$ cat src/rtl/bram_prefix_sum_ctrl.sv
// ---------------------------------------------------------------------------
// bram_prefix_sum_ctrl
//
// BRAM-port master that reads num_words 32-bit words starting at SRC_BASE,
// forms their running sum and writes each partial sum to DST_BASE onward.
// Each word takes three cycles: read request (RD), read data return (WAIT),
// write of the updated sum (WR). done is raised when the last sum is written
// and holds until the next accepted start.
//
// Ports:
//   BRAM_CLK     in   clock, rising edge
//   BRAM_RST     in   synchronous active-high reset
//   start        in   one-cycle request, honoured only in IDLE or DONE
//   num_words    in   vector length, latched when start is accepted
//   BRAM_ADDR    out  byte address (word aligned)
//   BRAM_WRDATA  out  write data (partial sum)
//   BRAM_RDDATA  in   read data, valid the cycle after a read request
//   BRAM_EN      out  port enable
//   BRAM_WE      out  byte write enables, all-or-nothing
//   busy         out  run in progress
//   done         out  run complete
//
// Every output is a flop loaded from the next-state values, so there is no
// combinational path from any input to any output. A reset seen on the edge
// that would enter WR therefore suppresses that write entirely.
// ---------------------------------------------------------------------------
module bram_prefix_sum_ctrl #(
  parameter int BRAM_ADDR_WIDTH = 15,
  parameter int SRC_BASE        = 0,
  parameter int DST_BASE        = 16384
) (
  input  logic                       BRAM_CLK,
  input  logic                       BRAM_RST,
  input  logic                       start,
  input  logic [BRAM_ADDR_WIDTH-3:0] num_words,
  output logic [BRAM_ADDR_WIDTH-1:0] BRAM_ADDR,
  output logic [31:0]                BRAM_WRDATA,
  input  logic [31:0]                BRAM_RDDATA,
  output logic                       BRAM_EN,
  output logic [3:0]                 BRAM_WE,
  output logic                       busy,
  output logic                       done
);

  localparam int AW = BRAM_ADDR_WIDTH;
  localparam int IW = BRAM_ADDR_WIDTH - 2;

  localparam logic [AW-1:0] SRC_A = AW'(SRC_BASE);
  localparam logic [AW-1:0] DST_A = AW'(DST_BASE);

  typedef enum logic [2:0] {
    S_IDLE = 3'd0,
    S_RD   = 3'd1,
    S_WAIT = 3'd2,
    S_WR   = 3'd3,
    S_DONE = 3'd4
  } state_t;

  state_t          state_q, state_d;
  logic [IW-1:0]   cnt_q,   cnt_d;
  logic [IW-1:0]   idx_q,   idx_d;
  logic [31:0]     acc_q,   acc_d;

  logic [AW-1:0]   addr_q,   addr_d;
  logic [31:0]     wrdata_q, wrdata_d;
  logic            en_q,     en_d;
  logic [3:0]      we_q,     we_d;
  logic            busy_q,   busy_d;
  logic            done_q,   done_d;

  // Word index to byte offset; the sum wraps modulo 2^AW with the base.
  function automatic logic [AW-1:0] word_addr(input logic [AW-1:0] base,
                                              input logic [IW-1:0] idx);
    return base + {idx, 2'b00};
  endfunction

  // Next-state and control
  always_comb begin
    state_d = state_q;
    cnt_d   = cnt_q;
    idx_d   = idx_q;
    acc_d   = acc_q;
    unique case (state_q)
      S_IDLE, S_DONE: begin
        if (start) begin
          cnt_d   = num_words;
          idx_d   = '0;
          acc_d   = '0;
          state_d = (num_words == '0) ? S_DONE : S_RD;
        end
      end
      S_RD:   state_d = S_WAIT;
      S_WAIT: begin
        acc_d   = acc_q + BRAM_RDDATA;
        state_d = S_WR;
      end
      S_WR: begin
        if (idx_q == cnt_q - IW'(1)) begin
          state_d = S_DONE;
        end else begin
          idx_d   = idx_q + IW'(1);
          state_d = S_RD;
        end
      end
      default: state_d = S_IDLE;
    endcase
  end

  // Port values for the cycle being entered, decoded from the next state
  always_comb begin
    addr_d   = '0;
    wrdata_d = '0;
    en_d     = 1'b0;
    we_d     = 4'h0;
    busy_d   = 1'b0;
    done_d   = 1'b0;
    unique case (state_d)
      S_RD: begin
        en_d   = 1'b1;
        addr_d = word_addr(SRC_A, idx_d);
        busy_d = 1'b1;
      end
      S_WAIT: busy_d = 1'b1;
      S_WR: begin
        en_d     = 1'b1;
        we_d     = 4'hF;
        addr_d   = word_addr(DST_A, idx_d);
        wrdata_d = acc_d;
        busy_d   = 1'b1;
      end
      S_DONE:  done_d = 1'b1;
      default: ;
    endcase
  end

  // State and output registers
  always_ff @(posedge BRAM_CLK) begin
    if (BRAM_RST) begin
      state_q  <= S_IDLE;
      cnt_q    <= '0;
      idx_q    <= '0;
      acc_q    <= '0;
      addr_q   <= '0;
      wrdata_q <= '0;
      en_q     <= 1'b0;
      we_q     <= 4'h0;
      busy_q   <= 1'b0;
      done_q   <= 1'b0;
    end else begin
      state_q  <= state_d;
      cnt_q    <= cnt_d;
      idx_q    <= idx_d;
      acc_q    <= acc_d;
      addr_q   <= addr_d;
      wrdata_q <= wrdata_d;
      en_q     <= en_d;
      we_q     <= we_d;
      busy_q   <= busy_d;
      done_q   <= done_d;
    end
  end

  assign BRAM_ADDR   = addr_q;
  assign BRAM_WRDATA = wrdata_q;
  assign BRAM_EN     = en_q;
  assign BRAM_WE     = we_q;
  assign busy        = busy_q;
  assign done        = done_q;

endmodule

$ cat config.mk
export PLATFORM = asap7
export DESIGN_NAME = bram_prefix_sum_ctrl
export DESIGN_NICKNAME = d
export VERILOG_FILES = /design/src/rtl/bram_prefix_sum_ctrl.sv
export SDC_FILE = /design/constraint.sdc
export NUM_CORES = 1
export LEC_CHECK = 0
export ABC_CLOCK_PERIOD_IN_PS = 1160
export BUFFER_PORTS_ARGS = -buffer_cell BUFx2_ASAP7_75t_R
export CORE_MARGIN = 0.5
export CORE_UTILIZATION = 64
export CORNER = TC
export DETAILED_ROUTE_END_ITERATION = 10
export PLACE_DENSITY = 0.88
export SLEW_MARGIN = 20
export SYNTH_ARGS = -nofsm -noshare
export SYNTH_HDL_FRONTEND = slang
export SYNTH_SLANG_ARGS = --single-unit
$ cat constraint.sdc
# times in ps, capacitances in fF
create_clock -name BRAM_CLK -period 1160 [get_ports BRAM_CLK]
set_clock_uncertainty 5 [all_clocks]
set_input_delay 0 -clock BRAM_CLK [delete_from_list [all_inputs] [get_ports BRAM_CLK]]
set_output_delay 0 -clock BRAM_CLK [all_outputs]
set_load 5 [all_outputs]
# ---- Word level (Yosys, flattened, before mapping)
# Index checks and enable logic that the tools add are counted.
dict set report op_classes {
  muxes 14
  add_sub_neg 4
  bitwise 1
  reduce_logical 7
  n_eq_ne 9
}
# op count
set op_table {}
lappend op_table {{$pmux 32 s2} 1}
lappend op_table {{$add 32x32->32} 1}
lappend op_table {{$mux 32} 1}
lappend op_table {{$pmux 15 s2} 1}
lappend op_table {{$mux 13} 2}
lappend op_table {{$pmux 13 s2} 1}
lappend op_table {{$add 15x15->15 const A} 1}
lappend op_table {{$add 13x1->13 const B} 1}
lappend op_table {{$eq 13x13->1} 1}
lappend op_table {{$logic_not 13->1} 1}
lappend op_table {{$sub 13x1->13 const B} 1}
lappend op_table {{$eq 3x2->1 const B} 4}
lappend op_table {{$pmux 3 s4} 1}
lappend op_table {{$mux 3} 3}
lappend op_table {{$eq 3x1->1 const B} 2}
lappend op_table {{$eq 3x3->1 const B} 2}
lappend op_table {{$reduce_or 2->1} 3}
lappend op_table {{$mux 4} 1}
lappend op_table {{$logic_not 3->1} 1}
lappend op_table {{$mux 1} 3}
lappend op_table {{$reduce_or 3->1} 1}
lappend op_table {{$reduce_and 2->1} 1}
lappend op_table {{$not 1->1} 1}
dict set report totals {
  out_inout_bits 54
  word_cells 45
  regBits 115
  input_bits 48
}

# ---- Logic depth before layout (Yosys ltp)
# Gate-level depths: netlist of run 1.
dict set report logic_depth {
  ltp_word 7
  mapped_depth 13
  mapped_depth_nobuf 13
}

# ---- Least setup slack after synthesis of run 1
# Ideal clock, no wire load.
dict set report synth_timing {
  path_kind {flip-flop to flip-flop}
  start {register acc_q[0]}
  end {register acc_q[24]}
  setup_time_ps 6.3
  arrival_time_ps 435.1
  path_slack_ps 713.5
  stages_incl_launch_ff 14
  required_ps 1148.7
  n_path_buf 0
  synth_period_minus_slack_ps 446.5
  cell_sequence {DFFHQNx1 INVx1 AND2x2 FAx1 INVx1 MAJx2 AO221x1 AO32x1 AO21x1 AO221x1 AO32x1 XOR2x2 XNOR2x2 AO32x1}
}
dict set report synth_between {
  elab_chain_cells 2
}
# item line
set synth_rtl {}
lappend synth_rtl {{start, declared} 62} ;# logic [31:0] acc_q, acc_d;
lappend synth_rtl {{start signal, assigned} 142} ;# acc_q <= '0;
lappend synth_rtl {{start signal, assigned} 153} ;# acc_q <= acc_d;
lappend synth_rtl {{$add 32x32->32} 94} ;# acc_d = acc_q + BRAM_RDDATA;
lappend synth_rtl {{$pmux 32 s2} 83} ;# unique case (state_q)
# Every way passes these cells.
# A chain may end at the register's enable or synchronous reset.

# ---- Worst setup path after layout of run 1
dict set report layout_timing {
  start {register cnt_q[0]}
  end {register addr_q[3], in the netlist BRAM_ADDR[3]}
}
dict set report layout_between {
  elab_chain_cells 6
  word_cells_on_any_way 10
  classes_between {2 x add/sub; 3 x eq/ne; 5 x mux}
}
# item line
set layout_rtl {}
lappend layout_rtl {{start, declared} 60} ;# logic [IW-1:0] cnt_q, cnt_d;
lappend layout_rtl {{start signal, assigned} 151} ;# cnt_q <= cnt_d;
lappend layout_rtl {{$sub 13x1->13 (*)} 98} ;# if (idx_q == cnt_q - IW'(1)) begin
lappend layout_rtl {{$eq 13x13->1 (*)} 98}
lappend layout_rtl {{$mux 13 or $mux 3 (tied branches)} 98}
lappend layout_rtl {{$pmux 13 s2 or $pmux 3 s4 (tied branches)} 83}
lappend layout_rtl {{$add 15x15->15 (tied with other cells)} 74} ;# return base + {idx, 2'b00};
lappend layout_rtl {{$pmux 15 s2 (*)} 117} ;# unique case (state_d)
lappend layout_rtl {{end signal, assigned} 154} ;# addr_q <= addr_d;
lappend layout_rtl {{end, declared} 64} ;# logic [AW-1:0] addr_q, addr_d;
# Every way passes the cells marked *; elsewhere a longest branch is shown, timed or not.

==> flow_summary.json, run 1 <==
{
  "clk_path_buf_depth": 2,
  "yosysSeqAreaShare_pct": 30.4,
  "max-cap-violations": 0,
  "stdcell_count": 1085,
  "finalWirelength_um": 1980,
  "worstHoldStart": "BRAM_RDDATA[14]",
  "slew_headroom_pct": 50.5,
  "start_util_pct": 65.9,
  "grt_max_degree": 45,
  "cts-resized-gates": 0,
  "grtUsageTotal_pct": 12.7,
  "port_buffers": 99,
  "syn_inst": 830,
  "drc_errors": 0,
  "clk_pin_slew_ps": 33,
  "clock_latency_ps": 68,
  "num_io_pins": 102,
  "cts_tree": "built",
  "critPathCaptureType": "register",
  "ys_seq_elements": 108,
  "cts.htree.levels": 3,
  "cp_max_fo": 10,
  "max-vdd-ir-drop_mv": 1.32,
  "max_freq_ghz": 2.04,
  "final_hold_viol_count": 0,
  "layout-drive-gt1-share_pct": 47.3,
  "leakage_nw": 109,
  "grt_setup_unrepaired": "false",
  "grt-ovfl-total": 0,
  "die_area_sq_um": 188,
  "m4_usage_pct": 2.85,
  "critPathLaunchType": "register",
  "netlist_area_sq_um": 103,
  "die_h_um": 13.7,
  "core-area_sq_um": 157,
  "nets": 1038,
  "synth_flop_cell": "DFFHQNx1",
  "setup_violations": 0,
  "hp-class": "in2reg",
  "m2_usage_pct": 30.5,
  "drv_slew": 0,
  "layout_common_cells": "175 x BUFx2, 118 x INVx1, 108 x DFFHQNx1",
  "n_antenna_cell": 0,
  "ys_warn_count": 1,
  "cts_num_sinks": 108,
  "arrival_ps": 552,
  "cellPowerDensity_mw_per_mm2": 2680,
  "num_vias": 7797,
  "place.gp.congestion": 0.564,
  "tightest_slew_ps": 159,
  "crit_required_ps": 1223,
  "area_delta_synth_final_pct": 14.4,
  "dp.cells": 994,
  "rr_startpoint": "cnt_q[0]$_SDFFE_PP0P_",
  "nFillCells": 782,
  "cts_root_buf": "BUFx4",
  "path_class": "reg2reg",
  "rows": 46,
  "drt_iter0_markers": 135,
  "grt_pass1_vias": 7059,
  "finalCriticalPeriod_ps": 490,
  "final_util_pct": 75.5,
  "finalCritPeriodShare_pct": 42.2,
  "routedWlPerCell_um": 1.82,
  "use_m3_pct": 25.6,
  "place_hpwl_um": 1420,
  "first_pass_iters": 4,
  "async_flop_share_pct": 0,
  "synth.distinct_cells": 45,
  "final_common_cell": "BUFx2",
  "die_w_um": 13.7,
  "fin_tns_setup_ps": 0,
  "numCtsBuffers": 9,
  "startpoint": "cnt_q[0]$_SDFFE_PP0P_",
  "outcome": "finished clean",
  "viasPerCell": 7.19,
  "grt_pass1_wl_um": 3190,
  "syn_avg_cell_area_sq_um": 0.125,
  "grt-busiest-layer": "M2",
  "ant_nets": 0
}
## cell families after synthesis
group | count (synthesis) | synth area share (%)
other cells | 1 | 0.0423
fa+ha+maj | 14 | 1.85
flops | 108 | 30.4
xor+xnor | 78 | 12.1
buf+inv | 151 | 7.64
compound gates | 194 | 22.2
simple gates | 284 | 25.7
## layout make-up
class / count / area, sq um / area share [%]
sequential: 108 / 31.5 / 26.6
multi-input combinational: 570 / 64.0 / 54.1
clock inverter: 6 / 0.787 / 0.665
clock buffer: 9 / 0.919 / 0.776
timing repair buffer: 179 / 13.1 / 11.1
tie: 2 / 0.0875 / 0.0739
tap: 92 / 2.68 / 2.27
inverter: 119 / 5.31 / 4.48
## cell usage after synthesis, drive strengths merged (3+ instances only)
cell	count	area share [%]
MAJ	13	1.6
AO221	6	0.85
XNOR2	58	9.0
AO211	3	0.68
AOI211	5	0.85
AO32	19	2.1
AO31	4	0.90
AND2	79	7.0
INV	119	5.1
OA21	27	2.7
DFFHQN	108	30
OAI21	9	1.0
AO21	47	4.0
OR3	27	2.3
AO22	18	2.3
AND3	45	3.8
AOI21	10	1.1
BUF	32	2.5
XOR2	20	3.1
AND4	5	0.49
OR4	8	0.79
NAND2	43	3.6
AND5	5	1.1
OR2	23	1.9
NOR3	4	0.62
NOR2	42	3.7
OA211	38	4.3
OA31	3	0.63
## metrics by stage
step           hold slack [ps]  cell area [sq um]  power [mW]  setup WS, ps
6_report                  5.27                118       0.317           670
3_5_place_dp              32.2                111       0.259           677
2_1_floorplan             14.4                104       0.244           714
3_3_place_gp              32.1                111       0.258           683
5_1_grt                   2.81                118       0.326           659
4_1_cts                 0.0484                118       0.317           672
## report_power, final
| group | switching [mW] | internal [mW] |
|---|---|---|
| clock network | 0.0391 | 0.0173 |
| logic | 0.0653 | 0.0636 |
| registers | 0.00829 | 0.124 |
## worst paths after layout
kind	end	slack [ps]	depth (start not counted)
worst max-delay path	BRAM_ADDR[3]$_SDFF_PP0_	670	10
worst min-delay path	acc_q[14]$_SDFF_PP0_	5	6
worst max register to register	BRAM_ADDR[3]$_SDFF_PP0_	670	10
worst min register to register	acc_q[10]$_SDFF_PP0_	65	1
## registers in the layout (all words and copies together), names as in the netlist
signal / cells
BRAM_ADDR: 13
BRAM_WE: 1
BRAM_WRDATA: 32
acc_q: 32
busy: 1
cnt_q: 13
idx_q: 13
state_q: 3
## per-layer routing
layer  wire length [um]  part of all wire, %
M2                  775                   39
M3                  958                   48
M4                  198                   10
M5                   43                  2.2
M6                    0                    0
M7                    0                    0
## timing repair
action | 4_1_cts | 5_1_grt
setup buffers | 0 | 0
hold buffers | 75 | 1
endpoints found under the hold margin | 60 | 1
## critical path, cell delays in order (launching register included)
cell	delay, ps
DFFHQNx1	84
AND5x2	55
AND3x2	40
XNOR2x1	25
AND5x2	33
AND5x2	42
AO21x1	50
OA21x2	36
AO21x1	73
INVx8	19
AND2x4	24
Note: power is estimated with default switching activity, not from simulation.
==> run 2: changes to the inputs <==
--- a/config.mk
+++ b/config.mk
@@ -5,13 +5,13 @@
 export SDC_FILE = /design/constraint.sdc
 export NUM_CORES = 1
 export LEC_CHECK = 0
-export ABC_CLOCK_PERIOD_IN_PS = 1160
+export ABC_CLOCK_PERIOD_IN_PS = 400
 export BUFFER_PORTS_ARGS = -buffer_cell BUFx2_ASAP7_75t_R
 export CORE_MARGIN = 0.5
-export CORE_UTILIZATION = 64
+export CORE_UTILIZATION = 53
 export CORNER = TC
 export DETAILED_ROUTE_END_ITERATION = 10
-export PLACE_DENSITY = 0.88
+export PLACE_DENSITY = 0.78
 export SLEW_MARGIN = 20
 export SYNTH_ARGS = -nofsm -noshare
 export SYNTH_HDL_FRONTEND = slang
==> constraint.sdc (replaced) <==
# times in ps, capacitances in fF
create_clock -name BRAM_CLK -period 400 [get_ports BRAM_CLK]
set_clock_uncertainty 5 [all_clocks]
set_input_delay 0 -clock BRAM_CLK [delete_from_list [all_inputs] [get_ports BRAM_CLK]]
set_output_delay 0 -clock BRAM_CLK [all_outputs]
set_load 5 [all_outputs]
==> flow_summary.json, run 2 (same netlist as run 1, synthesis figures left out) <==
{
  "reg2reg_slack_ps": -48,
  "final_common_cell": "BUFx2",
  "die_h_um": 15.0,
  "rr_startpoint": "acc_q[0]$_SDFF_PP0_",
  "critPathCaptureType": "register",
  "fin_ws_ps": -47.5,
  "leakage_nw": 124,
  "drv_slew": 0,
  "numCtsBuffers": 9,
  "worst_hold_path.num_cells": 6,
  "max_freq_ghz": 2.23,
  "max-vdd-ir-drop_mv": 3.04,
  "crit_chain": "INVx1 -> AND2x2 -> FAx1 -> INVx1 -> MAJx2 -> AO221x1 -> AO32x1 -> AO21x1 -> AO221x1 -> AO32x1 -> XOR2x2 -> XNOR2x2 -> AO32x1",
  "place.gp.congestion": 0.566,
  "cellPowerDensity_mw_per_mm2": 7870,
  "routedWlPerCell_um": 1.82,
  "finalCriticalPeriod_ps": 448,
  "max_stage_delay_ps": 59,
  "num_io_pins": 102,
  "grt_max_degree": 45,
  "arrival_ps": 509,
  "viasPerCell": 6.85,
  "whs_ps": 3.86,
  "grtUsageTotal_pct": 11.3,
  "port_buffers": 99,
  "place_hpwl_um": 1510,
  "cp_max_fo": 3,
  "n_antenna_cell": 0,
  "outcome": "finished with violations",
  "area_delta_synth_final_pct": 22.5,
  "crit_required_ps": 462,
  "final_hold_viol_count": 0,
  "start_util_pct": 53.9,
  "clk_pin_slew_ps": 33,
  "ant_nets": 0,
  "worstHoldStart": "BRAM_RDDATA[14]",
  "violations": "negative setup slack",
  "holdPathEnd": "acc_q[14]$_SDFF_PP0_",
  "crit_family": "compound AO/OA/AOI/OAI gates",
  "die_area_sq_um": 224,
  "layout-drive-gt1-share_pct": 51.8,
  "core-area_sq_um": 192,
  "setup_violations": 39,
  "first_pass_iters": 6,
  "cts_root_buf": "BUFx4",
  "hp-class": "in2reg",
  "slowest_stage": "DFFHQNx1",
  "finalCritPeriodShare_pct": 112,
  "layout_common_cells": "175 x BUFx2, 117 x INVx1, 108 x DFFHQNx1",
  "slew_headroom_pct": 65.5,
  "fin_tns_setup_ps": -514,
  "crit_buf_inv": 2,
  "cts_tree": "built",
  "die_w_um": 15.0,
  "nets": 1108,
  "num_vias": 7987,
  "cts.htree.levels": 3,
  "dp_worst_setup_slack_ps": -46.2,
  "rows": 51,
  "finalWirelength_um": 2130,
  "cts_num_sinks": 108,
  "crit_top_cell": "AO32x1",
  "stdcell_count": 1166,
  "max-cap-violations": 0,
  "clock_latency_ps": 71,
  "ff2ff_path_depth": 13,
  "drt_iter0_markers": 193,
  "critPathLaunchType": "register",
  "final_util_pct": 66.1,
  "dp.cells": 1058,
  "grt_pass1_vias": 7237,
  "clk_path_buf_depth": 2,
  "path_class": "reg2reg",
  "grt_pass1_wl_um": 3330,
  "tightest_slew_ps": 111,
  "grt_setup_unrepaired": "true",
  "grt-ovfl-total": 0,
  "drc_errors": 0,
  "r2r_end": "acc_q[24]$_SDFF_PP0_"
}
==> run 2: cell count changes in the layout (fill, tap and decap cells not counted), moves of 3 or more <==
cell | before | now
AND3x4 | 0 | 3
INVx3 | 3 | 0
BUFx3 | 4 | 69
BUFx6f | 0 | 7
==> run 2: how the worst max path moves through the flow <==
stage	depth (start not counted)	startpoint	slack [ps]	end
floorplan	13	acc_q[0]$_SDFF_PP0_	-42	acc_q[24]$_SDFF_PP0_
global placement	13	acc_q[0]$_SDFF_PP0_	-43	acc_q[24]$_SDFF_PP0_
detailed placement	13	acc_q[0]$_SDFF_PP0_	-46	acc_q[24]$_SDFF_PP0_
CTS	13	acc_q[0]$_SDFF_PP0_	-45	acc_q[24]$_SDFF_PP0_
global route	13	acc_q[0]$_SDFF_PP0_	-60	acc_q[24]$_SDFF_PP0_
finish	13	acc_q[0]$_SDFF_PP0_	-48	acc_q[24]$_SDFF_PP0_
==> run 2: what timing repair did <==
item	in CTS	in global routing
hold buffers	72	2
endpoints found under the setup margin	32	60
setup buffers	9	9
pin swaps	24	22
gates cloned	0	1
gates resized for setup	5	13
hold endpoints to repair	60	3
==> run 2: layout make-up <==
class,instances,area (sq um)
fill,964,65.0
multi-input combinational,570,64.9
sequential,108,31.5
timing repair buffer,249,19.7
inverter,119,5.32
tap,102,2.97
clock buffer,12,1.50
clock inverter,4,0.875
tie,2,0.0875
==> run 2: per-stage QoR <==
step           cell area, sq um  total power, mW
2_1_floorplan               104            0.710
3_3_place_gp                117            0.781
3_5_place_dp                117            0.784
4_1_cts                     125            0.988
5_1_grt                     127             1.03
6_report                    127            0.998
==> run 2: where the power goes <==
group	switching (mW)	internal, mW
clock	0.116	0.0781
combinational	0.206	0.219
sequential	0.0200	0.359
total	0.342	0.656
==> run 2: worst min-delay path: stages <==
cell and delay, ps:
BUFx2 19, INVx1 13, XNOR2x2 24, OR3x1 13
AO21x1 19, INVx1 8
==> run 2: per-layer routing <==
layer  wire length (um)  GRT usage [%]
M2                  824           26.8
M3                 1050           23.1
M4                  196           2.48
M5                   58           2.69
M6                    0              0
M7                    0              0
==> run 3: changes to the inputs <==
--- a/config.mk
+++ b/config.mk
@@ -7,11 +7,13 @@
 export LEC_CHECK = 0
 export ABC_CLOCK_PERIOD_IN_PS = 400
 export BUFFER_PORTS_ARGS = -buffer_cell BUFx2_ASAP7_75t_R
+export CELL_PAD_IN_SITES_DETAIL_PLACEMENT = 1
+export CELL_PAD_IN_SITES_GLOBAL_PLACEMENT = 1
 export CORE_MARGIN = 0.5
-export CORE_UTILIZATION = 53
+export CORE_UTILIZATION = 42
 export CORNER = TC
 export DETAILED_ROUTE_END_ITERATION = 10
-export PLACE_DENSITY = 0.78
+export PLACE_DENSITY_LB_ADDON = 0.1
 export SLEW_MARGIN = 20
 export SYNTH_ARGS = -nofsm -noshare
 export SYNTH_HDL_FRONTEND = slang
==> flow_summary.json, run 3 (same netlist as run 1, synthesis figures left out) <==
{
  "layout_common_cells": "174 x BUFx2, 116 x INVx1, 108 x DFFHQNx1",
  "grt_pass1_vias": 7868,
  "power_frac_comb_pct": 41.9,
  "violations": "negative setup slack",
  "stdcell_count": 1173,
  "ant_nets": 0,
  "hp-class": "in2reg",
  "r2r_end": "acc_q[24]$_SDFF_PP0_",
  "first_pass_iters": 3,
  "grt_pass1_wl_um": 3760,
  "die_area_sq_um": 279,
  "rows": 57,
  "layout-drive-gt1-share_pct": 51.9,
  "core-area_sq_um": 240,
  "crit_top_cell": "AO32x1",
  "drv_slew": 0,
  "n_antenna_cell": 0,
  "final_hold_viol_count": 0,
  "viasPerCell": 6.75,
  "drc_errors": 0,
  "finalCritPeriodShare_pct": 113,
  "start_util_pct": 43.1,
  "routedWlPerCell_um": 1.99,
  "worst_hold_path.num_cells": 6,
  "slowest_stage": "DFFHQNx1",
  "tightest_slew_ps": 135,
  "final_common_cell": "BUFx2",
  "num_io_pins": 102,
  "dp.cells": 1061,
  "critPathLaunchType": "register",
  "cts_root_buf": "BUFx4",
  "place_hpwl_um": 1700,
  "wl_m2_um": 970,
  "num_vias": 7923,
  "max-vdd-ir-drop_mv": 3.02,
  "route.m4.wl_um": 129,
  "p_seq_share_pct": 37.2,
  "critPathCaptureType": "register",
  "max-cap-violations": 0,
  "crit_chain": "INVx1 -> AND2x2 -> FAx1 -> INVx1 -> MAJx2 -> AO221x1 -> AO32x1 -> AO21x1 -> AO221x1 -> AO32x1 -> XOR2x2 -> XNOR2x2 -> AO32x1",
  "slew_headroom_pct": 57.7,
  "clock_latency_ps": 69,
  "finalCriticalPeriod_ps": 451,
  "crit_required_ps": 462,
  "die_w_um": 16.7,
  "fin_ws_ps": -50.9,
  "cts.htree.levels": 3,
  "outcome": "finished with violations",
  "die_h_um": 16.7,
  "port_buffers": 99,
  "nFillCells": 1709,
  "cts_num_sinks": 108,
  "max_stage_delay_ps": 60,
  "holdPathEnd": "BRAM_WRDATA[26]$_SDFF_PP0_",
  "seqCellArea_sq_um": 31.5,
  "nets": 1104,
  "fin_tns_setup_ps": -467,
  "worstHoldStart": "BRAM_RST",
  "rr_startpoint": "acc_q[0]$_SDFF_PP0_",
  "setup_violations": 38,
  "cellPowerDensity_mw_per_mm2": 7990,
  "finalWirelength_um": 2340,
  "clock_power_share_pct": 20.9,
  "path_class": "reg2reg",
  "cp_max_fo": 3,
  "reg2reg_slack_ps": -51,
  "switching_share_pct": 33.6,
  "area_delta_synth_final_pct": 23.1,
  "multi_input_area_sq_um": 64.9,
  "numCtsBuffers": 9,
  "ff2ff_path_depth": 13,
  "grt_max_degree": 45,
  "wl_m3_um": 1190,
  "grt-ovfl-total": 0,
  "leakage_nw": 125,
  "drt_iter0_markers": 115,
  "clk_path_buf_depth": 2,
  "grt_setup_unrepaired": "true",
  "grtUsageTotal_pct": 10.1,
  "cts_tree": "built",
  "arrival_ps": 513,
  "place.gp.congestion": 0.534,
  "clk_pin_slew_ps": 33,
  "max_freq_ghz": 2.22,
  "p_sw_mw": 0.341,
  "internal_power_mw": 0.676
}
run 3: worst max-delay path by stage:
stage / startpoint / endpoint / slack [ps] / cells after the start
after floorplan: acc_q[0]$_SDFF_PP0_ / acc_q[24]$_SDFF_PP0_ / -42 / 13
after global placement: acc_q[0]$_SDFF_PP0_ / acc_q[24]$_SDFF_PP0_ / -51 / 13
after detailed placement: acc_q[0]$_SDFF_PP0_ / acc_q[24]$_SDFF_PP0_ / -57 / 13
after CTS: acc_q[0]$_SDFF_PP0_ / acc_q[24]$_SDFF_PP0_ / -52 / 13
after global routing: acc_q[0]$_SDFF_PP0_ / acc_q[24]$_SDFF_PP0_ / -62 / 13
final: acc_q[0]$_SDFF_PP0_ / acc_q[24]$_SDFF_PP0_ / -51 / 13
run 3: critical path, delay by kind of cell, from the launching register on:
family | cells | cell delay, ps
AOI/OAI and AO/OA | 6 | 201
xor gates and xnor gates | 2 | 69
DFF | 1 | 60
adders and majority gates | 2 | 59
buffers and inverters | 2 | 30
and+or+nand+nor | 1 | 23
run 3: metal layers:
metal | global-route usage [%] | share of wire, % | up-vias
M6 | 0 | 0 | 0
M2 | 23.4 | 41 | 4326
M3 | 21.6 | 51 | 283
M7 | 0 | 0 | -
M1 | - | - | 3242
M4 | 2.10 | 5.5 | 72
M5 | 1.98 | 2.3 | 0
run 3: timing repair:
item | 4_1_cts | 5_1_grt
endpoints found under the hold margin | 61 | 0
setup buffers | 12 | 14
setup endpoints to repair | 47 | 65
hold buffers | 73 | 0
pin swaps | 28 | 32
gates resized for setup | 8 | 18
run 3: metrics by stage:
step | worst slack [ps] | power [mW] | hold WS (ps) | utilization, % | cell area [sq um]
2_1_floorplan | -42.2 | 0.710 | 14.4 | - | 104
3_3_place_gp | -50.9 | 0.779 | 32.3 | 48.4 | 116
3_5_place_dp | -56.9 | 0.783 | 32.5 | 48.4 | 116
4_1_cts | -51.6 | 1.01 | 1.16 | 52.2 | 125
5_1_grt | -62.1 | 1.05 | 0.647 | 53.0 | 127
6_report | -50.9 | 1.02 | 3.02 | 53.0 | 127
run 3: cell type report:
class / instances / share of cell area (%)
Clock inverter: 2 / 0.504
Tie cell: 2 / 0.0687
Inverter: 119 / 4.19
Sequential cell: 108 / 24.7
Clock buffer: 13 / 1.52
Multi-Input combinational cell: 570 / 51.0
Timing Repair Buffer: 245 / 15.4
Tap cell: 114 / 2.61
run 3: power by group through the flow:
stage	Sequential [mW]	Clock, mW	Combinational, mW
2_1_floorplan	0.393	0	0.318
3_3_place_gp	0.392	0	0.386
3_5_place_dp	0.393	0	0.390
4_1_cts	0.378	0.216	0.417
5_1_grt	0.380	0.224	0.445
6_report	0.378	0.213	0.426
